===== config.mk =====
export PLATFORM = asap7
export DESIGN_NAME = lampfpu_sqrt_issue_flat
export DESIGN_NICKNAME = d
export VERILOG_FILES = /design/src/rtl/lampfpu_sqrt_issue_pkg.sv /design/src/rtl/lampfpu_sqrt_issue_if.sv /design/src/rtl/lampfpu_sqrt_issue_classify.sv /design/src/rtl/lampfpu_sqrt_issue.sv /design/src/flat_wrapper.sv
export SDC_FILE = /design/constraint.sdc
export NUM_CORES = 1
export LEC_CHECK = 0
export BUFFER_PORTS_ARGS = -buffer_cell BUFx2_ASAP7_75t_R
export CAP_MARGIN = 0
export CORE_ASPECT_RATIO = 1.2
export CORE_MARGIN = 0.75
export CORE_UTILIZATION = 35
export CORNER = TC
export CTS_CLUSTER_DIAMETER = 20
export CTS_CLUSTER_SIZE = 30
export DETAILED_ROUTE_END_ITERATION = 8
export PLACE_DENSITY = 0.63
export SLEW_MARGIN = 20
export SYNTH_ARGS = -nofsm -noshare
export SYNTH_HDL_FRONTEND = slang
export SYNTH_HIERARCHICAL = 1
export SYNTH_MINIMUM_KEEP_SIZE = 0
export SYNTH_SLANG_ARGS = --single-unit

===== constraint.sdc =====
# times in ps, capacitances in fF
create_clock -name clk -period 590 [get_ports clk]
set_input_delay 118 -clock clk [delete_from_list [all_inputs] [get_ports clk]]
set_output_delay 118 -clock clk [all_outputs]
set_load 2 [all_outputs]

===== src/rtl/lampfpu_sqrt_issue_pkg.sv =====
// Shared constants and types for the bfloat16 square-root issue/return controller.
package lampfpu_sqrt_issue_pkg;

    localparam int          LAMP_FLOAT_E_BIAS = 127;
    localparam logic [15:0] LAMP_QNAN         = 16'h7FC0;
    localparam logic [15:0] LAMP_PINF         = 16'h7F80;

    typedef enum logic [2:0] {
        ST_IDLE,
        ST_CLASSIFY,
        ST_LAUNCH,
        ST_WAIT,
        ST_RESP
    } sqrt_state_e;

    // Exception flags in output order {nv, dz, to}
    typedef struct packed {
        logic nv;
        logic dz;
        logic to;
    } sqrt_flags_t;

endpackage


===== src/rtl/lampfpu_sqrt_issue_if.sv =====
// Operand/result handshake bus between the FPU issue logic (master) and the
// square-root issue controller (slave).
interface lampfpu_sqrt_issue_if;
    logic        op_valid_i;
    logic        op_ready_o;
    logic [15:0] op_i;
    logic        inv_i;
    logic        res_valid_o;
    logic        res_ready_i;
    logic [15:0] res_o;
    logic [2:0]  flags_o;

    modport master (
        output op_valid_i, op_i, inv_i, res_ready_i,
        input  op_ready_o, res_valid_o, res_o, flags_o
    );

    modport slave (
        input  op_valid_i, op_i, inv_i, res_ready_i,
        output op_ready_o, res_valid_o, res_o, flags_o
    );
endinterface


===== src/rtl/lampfpu_sqrt_issue_classify.sv =====
// Combinational operand classifier: resolves NaN/zero/negative/infinity
// operands to their final result, otherwise produces the unbiased exponent
// and hidden-bit mantissa for the square-root core.
module lampfpu_sqrt_issue_classify
    import lampfpu_sqrt_issue_pkg::*;
(
    input  logic              [15:0] op,
    input  logic                     inv,
    output logic                     special,
    output logic              [15:0] spec_res,
    output sqrt_flags_t              spec_flags,
    output logic signed       [7:0]  exp_unb,
    output logic              [7:0]  mant
);
    logic       sgn;
    logic [7:0] e;
    logic [6:0] f;

    assign sgn = op[15];
    assign e   = op[14:7];
    assign f   = op[6:0];

    // Modulo-256 subtraction gives the right two's complement for normal exponents
    assign exp_unb = $signed(e - 8'(LAMP_FLOAT_E_BIAS));
    assign mant    = {1'b1, f};

    // Special-operand resolution in priority order: NaN, zero/subnormal, negative, +inf
    always_comb begin
        special    = 1'b1;
        spec_res   = 16'h0000;
        spec_flags = '0;
        if (e == 8'hFF && f != 7'd0) begin
            spec_res      = LAMP_QNAN;
            spec_flags.nv = ~f[6];
        end else if (e == 8'h00) begin
            // Subnormals flush to zero; the sign survives into the result
            if (inv) begin
                spec_res      = {sgn, LAMP_PINF[14:0]};
                spec_flags.dz = 1'b1;
            end else begin
                spec_res = {sgn, 15'd0};
            end
        end else if (sgn) begin
            spec_res      = LAMP_QNAN;
            spec_flags.nv = 1'b1;
        end else if (e == 8'hFF) begin
            spec_res = inv ? 16'h0000 : LAMP_PINF;
        end else begin
            special = 1'b0;
        end
    end

endmodule


===== src/rtl/lampfpu_sqrt_issue.sv =====
// Issue/return controller wrapping the LAMP FPU square-root stage.
// Optional hang detection in WAIT is enabled by defining
// LAMP_SQRT_ISSUE_TIMEOUT_EN (uses TIMEOUT_CYCLES).
module lampfpu_sqrt_issue
    import lampfpu_sqrt_issue_pkg::*;
#(
    parameter int TIMEOUT_CYCLES = 32
) (
    input  logic                clk,
    input  logic                rst,
    lampfpu_sqrt_issue_if.slave bus,
    output logic                sq_do_sqrt_o,
    output logic                sq_do_inv_sqrt_o,
    output logic                sq_s_o,
    output logic signed [7:0]   sq_e_o,
    output logic        [7:0]   sq_m_o,
    input  logic                sq_valid_i,
    input  logic                sq_s_i,
    input  logic signed [7:0]   sq_e_i,
    input  logic        [7:0]   sq_m_i
);
    sqrt_state_e        state;
    logic               op_ready_q;
    logic               res_valid_q;
    logic        [15:0] res_q;
    sqrt_flags_t        flags_q;
    logic               do_sqrt_q;
    logic               do_inv_q;
    logic               sq_s_q;
    logic signed [7:0]  sq_e_q;
    logic        [7:0]  sq_m_q;
    logic        [15:0] op_q;
    logic               inv_q;

    logic               cls_special;
    logic        [15:0] cls_res;
    sqrt_flags_t        cls_flags;
    logic signed [7:0]  cls_exp;
    logic        [7:0]  cls_mant;

`ifdef LAMP_SQRT_ISSUE_TIMEOUT_EN
    localparam int CNT_W = $clog2(TIMEOUT_CYCLES + 1);
    logic [CNT_W-1:0] to_cnt;
`else
    // Without hang detection the limit has no consumer
    logic unused_timeout;
    assign unused_timeout = ^TIMEOUT_CYCLES;
`endif

    // The core result is always non-negative; its sign output carries no information
    logic unused_sq_s;
    assign unused_sq_s = sq_s_i;

    // Re-bias the core exponent and saturate to +inf / +0 at the range limits
    function automatic logic [15:0] pack_result(input logic signed [7:0] e, input logic [7:0] m);
        logic signed [8:0] b;
        b = $signed({e[7], e}) + 9'(LAMP_FLOAT_E_BIAS);
        if (m == 8'd0)
            return 16'h0000;
        else if (b >= 9'sd255)
            return LAMP_PINF;
        else if (b <= 9'sd0)
            return 16'h0000;
        else
            return {1'b0, b[7:0], m[6:0]};
    endfunction

    lampfpu_sqrt_issue_classify u_classify (
        .op         (op_q),
        .inv        (inv_q),
        .special    (cls_special),
        .spec_res   (cls_res),
        .spec_flags (cls_flags),
        .exp_unb    (cls_exp),
        .mant       (cls_mant)
    );

    // Operand capture on acceptance; held for the whole operation
    always_ff @(posedge clk) begin
        if (state == ST_IDLE && bus.op_valid_i && op_ready_q) begin
            op_q  <= bus.op_i;
            inv_q <= bus.inv_i;
        end
    end

    // Issue/return FSM with registered handshake, result and core-launch outputs
    always_ff @(posedge clk or negedge rst) begin
        if (!rst) begin
            state       <= ST_IDLE;
            op_ready_q  <= 1'b1;
            res_valid_q <= 1'b0;
            res_q       <= 16'h0000;
            flags_q     <= '0;
            do_sqrt_q   <= 1'b0;
            do_inv_q    <= 1'b0;
            sq_s_q      <= 1'b0;
            sq_e_q      <= 8'sd0;
            sq_m_q      <= 8'd0;
`ifdef LAMP_SQRT_ISSUE_TIMEOUT_EN
            to_cnt      <= '0;
`endif
        end else begin
            do_sqrt_q <= 1'b0;
            do_inv_q  <= 1'b0;
            case (state)
                ST_IDLE: begin
                    if (bus.op_valid_i && op_ready_q) begin
                        op_ready_q <= 1'b0;
                        flags_q    <= '0;
                        state      <= ST_CLASSIFY;
                    end
                end
                ST_CLASSIFY: begin
                    if (cls_special) begin
                        res_q       <= cls_res;
                        flags_q     <= cls_flags;
                        res_valid_q <= 1'b1;
                        state       <= ST_RESP;
                    end else begin
                        sq_s_q    <= 1'b0;
                        sq_e_q    <= cls_exp;
                        sq_m_q    <= cls_mant;
                        // Raised here so the pulse is visible during LAUNCH
                        do_sqrt_q <= ~inv_q;
                        do_inv_q  <= inv_q;
                        state     <= ST_LAUNCH;
                    end
                end
                ST_LAUNCH: begin
`ifdef LAMP_SQRT_ISSUE_TIMEOUT_EN
                    to_cnt <= '0;
`endif
                    state  <= ST_WAIT;
                end
                ST_WAIT: begin
                    // A core answer on the final counted cycle still takes priority
                    if (sq_valid_i) begin
                        res_q       <= pack_result(sq_e_i, sq_m_i);
                        res_valid_q <= 1'b1;
                        state       <= ST_RESP;
                    end
`ifdef LAMP_SQRT_ISSUE_TIMEOUT_EN
                    else if (to_cnt == CNT_W'(TIMEOUT_CYCLES - 1)) begin
                        res_q       <= LAMP_QNAN;
                        flags_q.to  <= 1'b1;
                        res_valid_q <= 1'b1;
                        state       <= ST_RESP;
                    end else begin
                        to_cnt <= to_cnt + 1'b1;
                    end
`endif
                end
                ST_RESP: begin
                    if (bus.res_ready_i) begin
                        res_valid_q <= 1'b0;
                        op_ready_q  <= 1'b1;
                        state       <= ST_IDLE;
                    end
                end
                default: state <= ST_IDLE;
            endcase
        end
    end

    assign bus.op_ready_o  = op_ready_q;
    assign bus.res_valid_o = res_valid_q;
    assign bus.res_o       = res_q;
    assign bus.flags_o     = flags_q;

    assign sq_do_sqrt_o     = do_sqrt_q;
    assign sq_do_inv_sqrt_o = do_inv_q;
    assign sq_s_o           = sq_s_q;
    assign sq_e_o           = sq_e_q;
    assign sq_m_o           = sq_m_q;

endmodule


===== src/flat_wrapper.sv =====
// flat-port wrapper written by rule: the top's interface ports become plain ports
module lampfpu_sqrt_issue_flat import lampfpu_sqrt_issue_pkg::*;
#(
    parameter int TIMEOUT_CYCLES = 32
)
  (clk, rst, sq_do_sqrt_o, sq_do_inv_sqrt_o, sq_s_o, sq_e_o, sq_m_o, sq_valid_i, sq_s_i, sq_e_i, sq_m_i, bus_op_valid_i, bus_op_i, bus_inv_i, bus_res_ready_i, bus_op_ready_o, bus_res_valid_o, bus_res_o, bus_flags_o);
  lampfpu_sqrt_issue_if bus_i ();
  input  logic clk;
  input  logic rst;
  output logic sq_do_sqrt_o;
  output logic sq_do_inv_sqrt_o;
  output logic sq_s_o;
  output logic signed [7:0] sq_e_o;
  output logic        [7:0] sq_m_o;
  input  logic sq_valid_i;
  input  logic sq_s_i;
  input  logic signed [7:0] sq_e_i;
  input  logic        [7:0] sq_m_i;
  input wire logic [$bits(bus_i.op_valid_i)-1:0] bus_op_valid_i;
  input wire logic [$bits(bus_i.op_i)-1:0] bus_op_i;
  input wire logic [$bits(bus_i.inv_i)-1:0] bus_inv_i;
  input wire logic [$bits(bus_i.res_ready_i)-1:0] bus_res_ready_i;
  output wire logic [$bits(bus_i.op_ready_o)-1:0] bus_op_ready_o;
  output wire logic [$bits(bus_i.res_valid_o)-1:0] bus_res_valid_o;
  output wire logic [$bits(bus_i.res_o)-1:0] bus_res_o;
  output wire logic [$bits(bus_i.flags_o)-1:0] bus_flags_o;
  assign bus_i.op_valid_i = bus_op_valid_i;
  assign bus_i.op_i = bus_op_i;
  assign bus_i.inv_i = bus_inv_i;
  assign bus_i.res_ready_i = bus_res_ready_i;
  assign bus_op_ready_o = bus_i.op_ready_o;
  assign bus_res_valid_o = bus_i.res_valid_o;
  assign bus_res_o = bus_i.res_o;
  assign bus_flags_o = bus_i.flags_o;
  lampfpu_sqrt_issue #(.TIMEOUT_CYCLES(TIMEOUT_CYCLES)) u_core (.clk(clk), .rst(rst), .bus(bus_i), .sq_do_sqrt_o(sq_do_sqrt_o), .sq_do_inv_sqrt_o(sq_do_inv_sqrt_o), .sq_s_o(sq_s_o), .sq_e_o(sq_e_o), .sq_m_o(sq_m_o), .sq_valid_i(sq_valid_i), .sq_s_i(sq_s_i), .sq_e_i(sq_e_i), .sq_m_i(sq_m_i));
endmodule

# == After elaboration in Yosys (flattened, before gate mapping) ==
# Cells that the tools add are included.
# totals
ff_bits,59
input_bits,39
out_inout_bits,40
elab_cells,88
# classes
addsub,2
magnitude_cmp,2
eq_ne,9
muxes,41
n_bitwise,3
reduce_logical,18
# ops
op,n
16-bit 2-to-1 mux,6
15-bit 2-to-1 mux,5
16-bit case mux with 2 select lines,1
1-bit 2-to-1 mux,19
3-bit 2-to-1 mux,6
8-bit logical NOT,2
3-bit case mux with 5 select lines,1
3-bit AND reduction,4
8-bit by 8-bit adder with 9-bit output (second input constant),1
9-bit >= comparator (second input constant),1
9-bit by 1-bit less-or-equal comparator with 1-bit output (second input constant),1
8-bit equality test (second input constant),1
8-bit by 7-bit subtractor with 8-bit output (second input constant),1
7-bit nonzero test,1
3-bit by 2-bit equality test with 1-bit output (second input constant),2
2-bit inequality test (second input constant),3
3-bit case mux with 2 select lines,1
2-bit nonzero test,3
1-bit logical AND,4
4-bit AND reduction,1
3-bit by 1-bit equality test with 1-bit output (second input constant),1
3-bit equality test (second input constant),1
3-bit logical NOT,1
1-bit NOT,3
other kinds (5),5

# == Logic depth before layout (Yosys ltp) ==
# Gate-level depths: netlist (run 1).
# logic_depth
word_depth,7
mapped_depth,9
mapped_depth_nobuf,8

# == Cells and area by module ==
# Netlist (run 1), hierarchy kept.
# modules_own_cells
mod,n_inst,cells_per_inst,area_each_um2,seq_area_each_um2
lampfpu_sqrt_issue,1,327,44.440,20.879
lampfpu_sqrt_issue_classify,1,54,5.161,0.000

# == Least setup slack after synthesis (run 1) ==
# OpenSTA, ideal clock, no wires.
# synth_timing
path_type,register to register
start,reg u_core.op_q[7]
end,reg u_core.res_q[8] (netlist: u_core/bus.res_o[8])
setup_time_ps,18.9
t_arrival_ps,313.2
required_time_ps,571.1
setup_slack_ps,257.9
stages_incl_launch_ff,10
n_path_buf,1
period_less_slack_ps,332.1
path_cell_list,DFFHQNx1 INVx1 AND4x2 AND5x2 OR3x1 AND2x2 AO21x1 BUFx2 AND3x1 AO22x2
# synth_via
elab_chain_cells,7
word_cells_on_any_way,15
classes_between,eq/ne (2); mux (10); reduce/logical (3)
# synth_rtl
element,line_no,text
start: declaration,lampfpu_sqrt_issue.sv:32,logic [15:0] op_q;
start signal: assignment,lampfpu_sqrt_issue.sv:81,op_q <= bus.op_i;
8-bit equality test,"lampfpu_sqrt_issue_classify.sv:32, lampfpu_sqrt_issue_classify.sv:46",
1-bit 2-to-1 mux,lampfpu_sqrt_issue_classify.sv:46,end else if (e == 8'hFF) begin
1-bit 2-to-1 mux,lampfpu_sqrt_issue_classify.sv:43,end else if (sgn) begin
1-bit 2-to-1 mux,lampfpu_sqrt_issue_classify.sv:35,end else if (e == 8'h00) begin
1-bit 2-to-1 mux (*),lampfpu_sqrt_issue_classify.sv:32,if (e == 8'hFF && f != 7'd0) begin
net u_core.cls_special,lampfpu_sqrt_issue.sv:35,logic cls_special;
2-bit by 1-bit inequality test with 1-bit output (no line) (*),--,
3-bit AND reduction (no line) (*),--,
end signal: assignment,lampfpu_sqrt_issue.sv:115,res_q <= cls_res;
end signal: assignment,lampfpu_sqrt_issue.sv:138,"res_q <= pack_result(sq_e_i, sq_m_i);"
end: declaration,lampfpu_sqrt_issue.sv:25,logic [15:0] res_q;
# The timed path passes the listed nets; every way through them passes the cells marked *. The select of a mux whose other input is x is not followed.
# A chain may end at the register's enable or synchronous reset.

# == Worst setup path after layout (run 1) ==
# layout_timing
start,reg u_core.op_q[7]
end,reg u_core.res_q[15] (netlist: u_core/bus.res_o[15])
# Same word-level chain as after synthesis.

==> summary.txt, run 1 <==
Power and ir drop
  • Power Total: 0.662 mW
  • Leakage: 39.9 nW
  • Max IR drop VDD: 3.23 mV
  • PwrDens: 11400 mW/mm²

GRT
  • First-pass GRT wire length: 1.53 mm
  • Largest net degree at the start of global routing: 43
  • Vias in the first global route: 3404
  • Total GRT Usage: 6.64%
  • GRT overflow: 0

Worst setup path
  • Worst-path fanout max: 20
  • R2R depth: 8
  • Worst endpoint required time: 647 ps
  • Worst EP arrival: 503 ps
  • Worst setup EP type: flip-flop
  • Setup CP Type: flip-flop to flip-flop
  • Crit path launch type: flip-flop

Placed design
  • Placed cells: 562
  • GPL Wtd Cong: 0.545
  • Port buffer count: 76
  • DP HPWL: 684 µm

Job
  • Max cap viols: 0

Clock tree
  • Total CTS buffers: 9
  • Clock sinks: 59
  • Gates resized, CTS repair: 0
  • Cts hold-fix bufs: 0
  • Worst-path clk slew: 24 ps
  • H-tree depth: 3
  • Root buf cell: BUFx4
  • CTS tree: built
  • Post-CTS setup buffers: 0
  • Max Buffers Root-to-Sink: 2
  • Worst-Skew Late Latency: 63 ps

Drt
  • Routed vias: 3471
  • Antenna-violating nets left: 0
  • Routed WL per cell: 1.61 µm
  • Vias per cell: 6.01
  • DRC violations left: 0
  • Initial drt markers: 147
  • Pre-antenna DRT Iters: 2
  • Routed wire length: 931 µm

Hold path
  • Hold Crit Class: flip-flop to flip-flop
  • Worst hold stages: 1

STA
  • Setup violations, final: 0
  • Period utilisation layout: 75.7%
  • Final Skew: 4.31 ps
  • Worst-Margin Slew: 198 ps
  • Fin. max-slew vios: 0
  • Tmin final: 447 ps
  • RSZ-0062 raised after global routing: false
  • Setup TNS: 0 ps
  • Final hold viol count: 0
  • Fmax: 2240 MHz
  • Hold_ws: 52.8 ps
  • Worst slew margin: 38.0%

Floorplanning
  • Starting Density: 35.3%
  • Core ar.: 141 µm²
  • Die area: 180 µm²
  • Die Wd: 12.4 µm
  • Die Ht: 14.5 µm
  • I/O pin count: 79
  • Row cnt: 48

Layout
  • Final Non-Filler Cells: 578
  • Final Util: 41.4%
  • Ant diodes: 0
  • Area grow syn2layout: 17.5%
  • Layout cell share with drive strength beyond 1: 39.4%
  • Final net count: 516

Synthesis
  • Top FF cell, synth: DFFASRHQNx1
  • Sequential fraction of the synthesis area: 42.1%
  • Synth Register Bits: 59
  • Synth top area share: 32.1%
  • Synthesized area: 49.6 µm²
  • Yosys cell types: 42
  • Share of synthesized registers carrying an async set or reset: 71.2%
  • Area leader, netlist: DFFASRHQNx1
  • Post-Syn Instances: 381
  • Leading cell types by total area after synthesis: DFFASRHQNx1, DFFHQNx1, INVx1
  • Yosys Warn Count: 34
  • Syn Area/Cell: 0.130 µm²

Outcome
  • Status: completed
[cell families after synthesis]
group / share of synthesized area, %
other cells: 0.353
xor+xnor: 2.91
flops: 42.1
simple gates: 22.0
buf+inv: 13.7
compound gates: 19.0
[worst max-delay path: stages, from the launching register on]
cell,delay [ps]
DFFHQNx1,51
INVx1,31
AND4x2,52
AND5x2,51
OR3x1,54
AND2x2,38
AO21x1,73
NAND2x2,44
AO32x1,43
[power breakdown]
part	internal (mW)	switching [mW]	leakage, nW	total, mW
clock	0.0401	0.0500	2.10	0.0902
combinational	0.164	0.171	26.4	0.336
sequential	0.204	0.0327	11.3	0.236
total	0.408	0.254	39.9	0.662
[metal layers]
metal / vias up / GRT usage [%] / wire length [µm]
M7: - / 0 / 0
M3: 173 / 13.4 / 464
M1: 1369 / - / -
M4: 66 / 2.29 / 67
M2: 1863 / 13.7 / 347
M5: 0 / 3.11 / 52
M6: 0 / 0 / 0
[cells in the mapped netlist (3+ instances only)]
cell and count:
AND4x2 3, OA211x2 3, AND4x1 5, BUFx2 28
AND2x2 29, NAND2x1 21, XNOR2x2 5, AO221x1 4
INVx1 70, OR4x1 9, AOI21x1 4, DFFASRHQNx1 42
BUFx6f 6, BUFx3 4, AO32x1 4, AOI22x1 3
XOR2x2 4, OR3x1 14, DFFHQNx1 17, AND3x1 11
NOR2x1 7, AO22x2 9, AO21x1 23, AO21x2 8
OR2x2 4, OA21x2 20
[stage by stage]
stage	worst slack (ps)	cell area (µm²)
2_1_floorplan	258	51.7
4_1_cts	145	58.3
3_3_place_gp	154	56.6
3_5_place_dp	150	56.6
6_report	143	58.3
5_1_grt	126	58.3
[final timing paths]
path,from,endpoint,slack (ps)
max,u_core/op_q[7]$_DFFE_PP_,u_core/bus.res_o[15]$_DFFE_PN0P_,143
min,u_core/inv_q$_DFFE_PP_,u_core/sq_do_inv_sqrt_o$_DFF_PN0_,53
max reg2reg,u_core/op_q[7]$_DFFE_PP_,u_core/bus.res_o[15]$_DFFE_PN0P_,143
min reg2reg,u_core/inv_q$_DFFE_PP_,u_core/sq_do_inv_sqrt_o$_DFF_PN0_,53
max in group asynchronous,rst,u_core/bus.op_ready_o$_DFFE_PN1P_,415
min in group asynchronous,rst,u_core/bus.flags_o[1]$_DFFE_PN0P_,88
[cell type report]
| class | count | area, µm² |
|---|---|---|
| Sequential cell | 59 | 20.9 |
| Clock buffer | 10 | 1.12 |
| Tap cell | 96 | 2.80 |
| Clock inverter | 6 | 0.583 |
| Inverter | 73 | 3.25 |
| Multi-Input combinational cell | 206 | 21.8 |
| Fill cell | 761 | 82.4 |
| Timing Repair Buffer | 77 | 5.63 |
| Tie cell | 51 | 2.23 |
[sequential cells by signal, summed over array words and instances, names as in the netlist]
register                 count
u_core/state                 3
u_core/sq_do_inv_sqrt_o      1
u_core/sq_e_o                8
u_core/inv_q                 1
u_core/bus.res_o            16
u_core/bus.flags_o           3
u_core/op_q                 16
u_core/bus.op_ready_o        1
u_core/sq_do_sqrt_o          1
u_core/sq_m_o                8
u_core/bus.res_valid_o       1
[placed cells by master, fill, tap and decap left out, types with 4 or more instances in the layout]
master and n:
BUFx2 76, INVx1 70, TIEHIx1 43, DFFASRHQNx1 42, AND2x2 29, AO21x1 23, NAND2x1 21, OA21x2 20
DFFHQNx1 17, OR3x1 14, AND3x1 11, BUFx4 9, OR4x1 9, AO22x2 9, AO21x2 8, TIELOx1 8
NOR2x1 7, AND4x1 5, XNOR2x2 5, OR2x2 4, AOI21x1 4, AO32x1 4, AO221x1 4, XOR2x2 4
Power figures use the tool's default switching activity.
==> run 2, diff against run 1 <==
--- a/config.mk
+++ b/config.mk
@@ -14,7 +14,7 @@
 export CTS_CLUSTER_DIAMETER = 20
 export CTS_CLUSTER_SIZE = 30
 export DETAILED_ROUTE_END_ITERATION = 8
-export PLACE_DENSITY = 0.63
+export PLACE_DENSITY = 0.65
 export SLEW_MARGIN = 20
 export SYNTH_ARGS = -nofsm -noshare
 export SYNTH_HDL_FRONTEND = slang
==> constraint.sdc (replaced) <==
# times in ps, capacitances in fF
create_clock -name clk -period 360 [get_ports clk]
set_input_delay 72 -clock clk [delete_from_list [all_inputs] [get_ports clk]]
set_output_delay 72 -clock clk [all_outputs]
set_load 2 [all_outputs]
==> summary.txt, run 2 (synthesized netlist as in run 1, its figures left out) <==
Outcome
  • Status: completed

Clock tree
  • Clock sinks: 59
  • Gates resized, CTS repair: 0
  • Post-CTS setup buffers: 0
  • Cts hold-fix bufs: 0
  • H-tree depth: 3
  • Total CTS buffers: 9
  • Worst-Skew Late Latency: 62 ps
  • Root buf cell: BUFx4
  • Max Buffers Root-to-Sink: 2
  • Worst-path clk slew: 21 ps
  • CTS tree: built

GRT
  • First-pass GRT wire length: 1.54 mm
  • GRT overflow: 0
  • Largest net degree at the start of global routing: 35
  • Vias in the first global route: 3403
  • Total GRT Usage: 6.65%

Drt
  • Routed wire length: 940 µm
  • Routed WL per cell: 1.61 µm
  • Pre-antenna DRT Iters: 4
  • Initial drt markers: 75
  • DR WL M3: 469 µm
  • Antenna-violating nets left: 0
  • Vias per cell: 5.88
  • M2 Wirelength: 357 µm
  • Routed vias: 3438
  • DRC violations left: 0
  • M4 wire len: 62 µm

Power and ir drop
  • Psw: 0.420 mW
  • P_int: 0.686 mW
  • Sw Ratio: 38.0%
  • Max IR drop VDD: 5.60 mV
  • Comb power frac: 52.1%
  • Sequential power share: 34.9%
  • Leakage: 41.2 nW
  • Clock Power Share: 13.0%
  • PwrDens: 18700 mW/mm²
  • Power Total: 1.11 mW

Worst setup path
  • R2r startpoint: u_core/op_q[10]$_DFFE_PP_
  • CP delay by family, top: simple AND/OR/NAND/NOR gates
  • R2R depth: 9
  • Crit path launch type: flip-flop
  • Critical Path, Cell by Cell: INVx1, AND4x2, AND5x2, OR3x1, BUFx3, OR4x1, BUFx10, NAND2x1, OA21x2
  • R2R Setup Slk: 6 ps
  • Delay of the slowest critical-path stage: 52 ps
  • Worst EP arrival: 400 ps
  • Worst-path fanout max: 34
  • Worst endpoint required time: 406 ps
  • Worst setup EP type: flip-flop
  • R2r endpoint: u_core/sq_e_o[5]$_DFFE_PN0P_
  • WP buf/inv: 3
  • Crit-path slowest cell: DFFHQNx1
  • Setup CP Type: flip-flop to flip-flop

Layout
  • Layout cell share with drive strength beyond 1: 41.3%
  • Most frequent cells in the layout: BUFx2, INVx1, TIEHIx1, DFFASRHQNx1, AND2x2
  • Area grow syn2layout: 19.4%
  • Ant diodes: 0
  • Commonest non-fill, non-tap cell in the layout: BUFx2
  • Final net count: 523

STA
  • Tmin final: 354 ps
  • Final hold viol count: 0
  • Fmax: 2820 MHz
  • Setup violations, final: 0
  • Period utilisation layout: 98.4%
  • Final Skew: 4.05 ps
  • RSZ-0062 raised after global routing: false
  • Worst-Margin Slew: 136 ps
  • Worst slew margin: 57.7%
  • Setup TNS: 0 ps
  • Fin. max-slew vios: 0

Hold path
  • Hold Crit Class: input port to asynchronous set/reset pin

Floorplanning
  • Die Ht: 14.5 µm
  • Die area: 180 µm²
  • Row cnt: 48
  • Core ar.: 141 µm²
  • Die Wd: 12.4 µm
  • Starting Density: 35.3%
  • I/O pin count: 79

Placed design
  • GPL Wtd Cong: 0.522
  • Port buffer count: 76
  • DP HPWL: 700 µm

Job
  • Max cap viols: 0
run 2: how the worst max path moves through the flow:
stage,start,end,cells past startpoint
final,u_core/op_q[10]$_DFFE_PP_,u_core/sq_e_o[5]$_DFFE_PN0P_,9
after global routing,u_core/op_q[10]$_DFFE_PP_,u_core/bus.res_o[11]$_DFFE_PN0P_,9
after CTS,u_core/op_q[10]$_DFFE_PP_,u_core/bus.res_o[11]$_DFFE_PN0P_,9
after detailed placement,u_core/op_q[10]$_DFFE_PP_,u_core/state[2]$_DFFE_PN0P_,9
after global placement,u_core/op_q[10]$_DFFE_PP_,u_core/state[2]$_DFFE_PN0P_,9
after floorplan,u_core/op_q[7]$_DFFE_PP_,u_core/bus.res_o[8]$_DFFE_PN0P_,9
run 2: routing by layer:
layer	up-vias	share of wire, %	track usage [%]
M7	-	0	0
M6	0	0	0
M5	0	5.4	3.07
M4	66	6.6	2.25
M3	156	50	13.1
M2	1833	38	14.2
M1	1383	-	-
run 2: cell type report:
class	instances	area, µm²
fillers	764	81.5
multi-input cells	206	22.1
flip-flops and latches	59	20.9
repair buffers	84	6.36
inverters	73	3.25
well taps	96	2.80
tie cells	51	2.23
clock buffers	11	1.20
clock inverters	5	0.437
run 2: per-stage QoR:
stage                     setup WS (ps)  instances  hold slack (ps)  util (%)  cell area [µm²]
final                              5.93        585             25.3      42.1             59.2
after global routing              0.616        585             24.2      42.1             59.2
after CTS                          13.6        585             25.0      41.8             58.9
after detailed placement           17.1        569             53.7      40.7             57.2
after global placement             18.0        569             53.3      40.7             57.2
after floorplan                    27.9        428             45.3         -             51.7
run 2: worst register-to-register path: stages, from the launching register on:
cell and delay [ps]:
DFFHQNx1 52, INVx1 18, AND4x2 29, AND5x2 38, OR3x1 36, BUFx3 30, OR4x1 45, BUFx10 33
NAND2x1 34, OA21x2 24
run 2: power groups by stage:
stage / logic [mW] / registers (mW) / clock network [mW]
2_1_floorplan: 0.500 / 0.381 / 0
3_3_place_gp: 0.566 / 0.389 / 0
3_5_place_dp: 0.571 / 0.390 / 0
4_1_cts: 0.574 / 0.384 / 0.146
5_1_grt: 0.608 / 0.391 / 0.153
6_report: 0.577 / 0.386 / 0.143
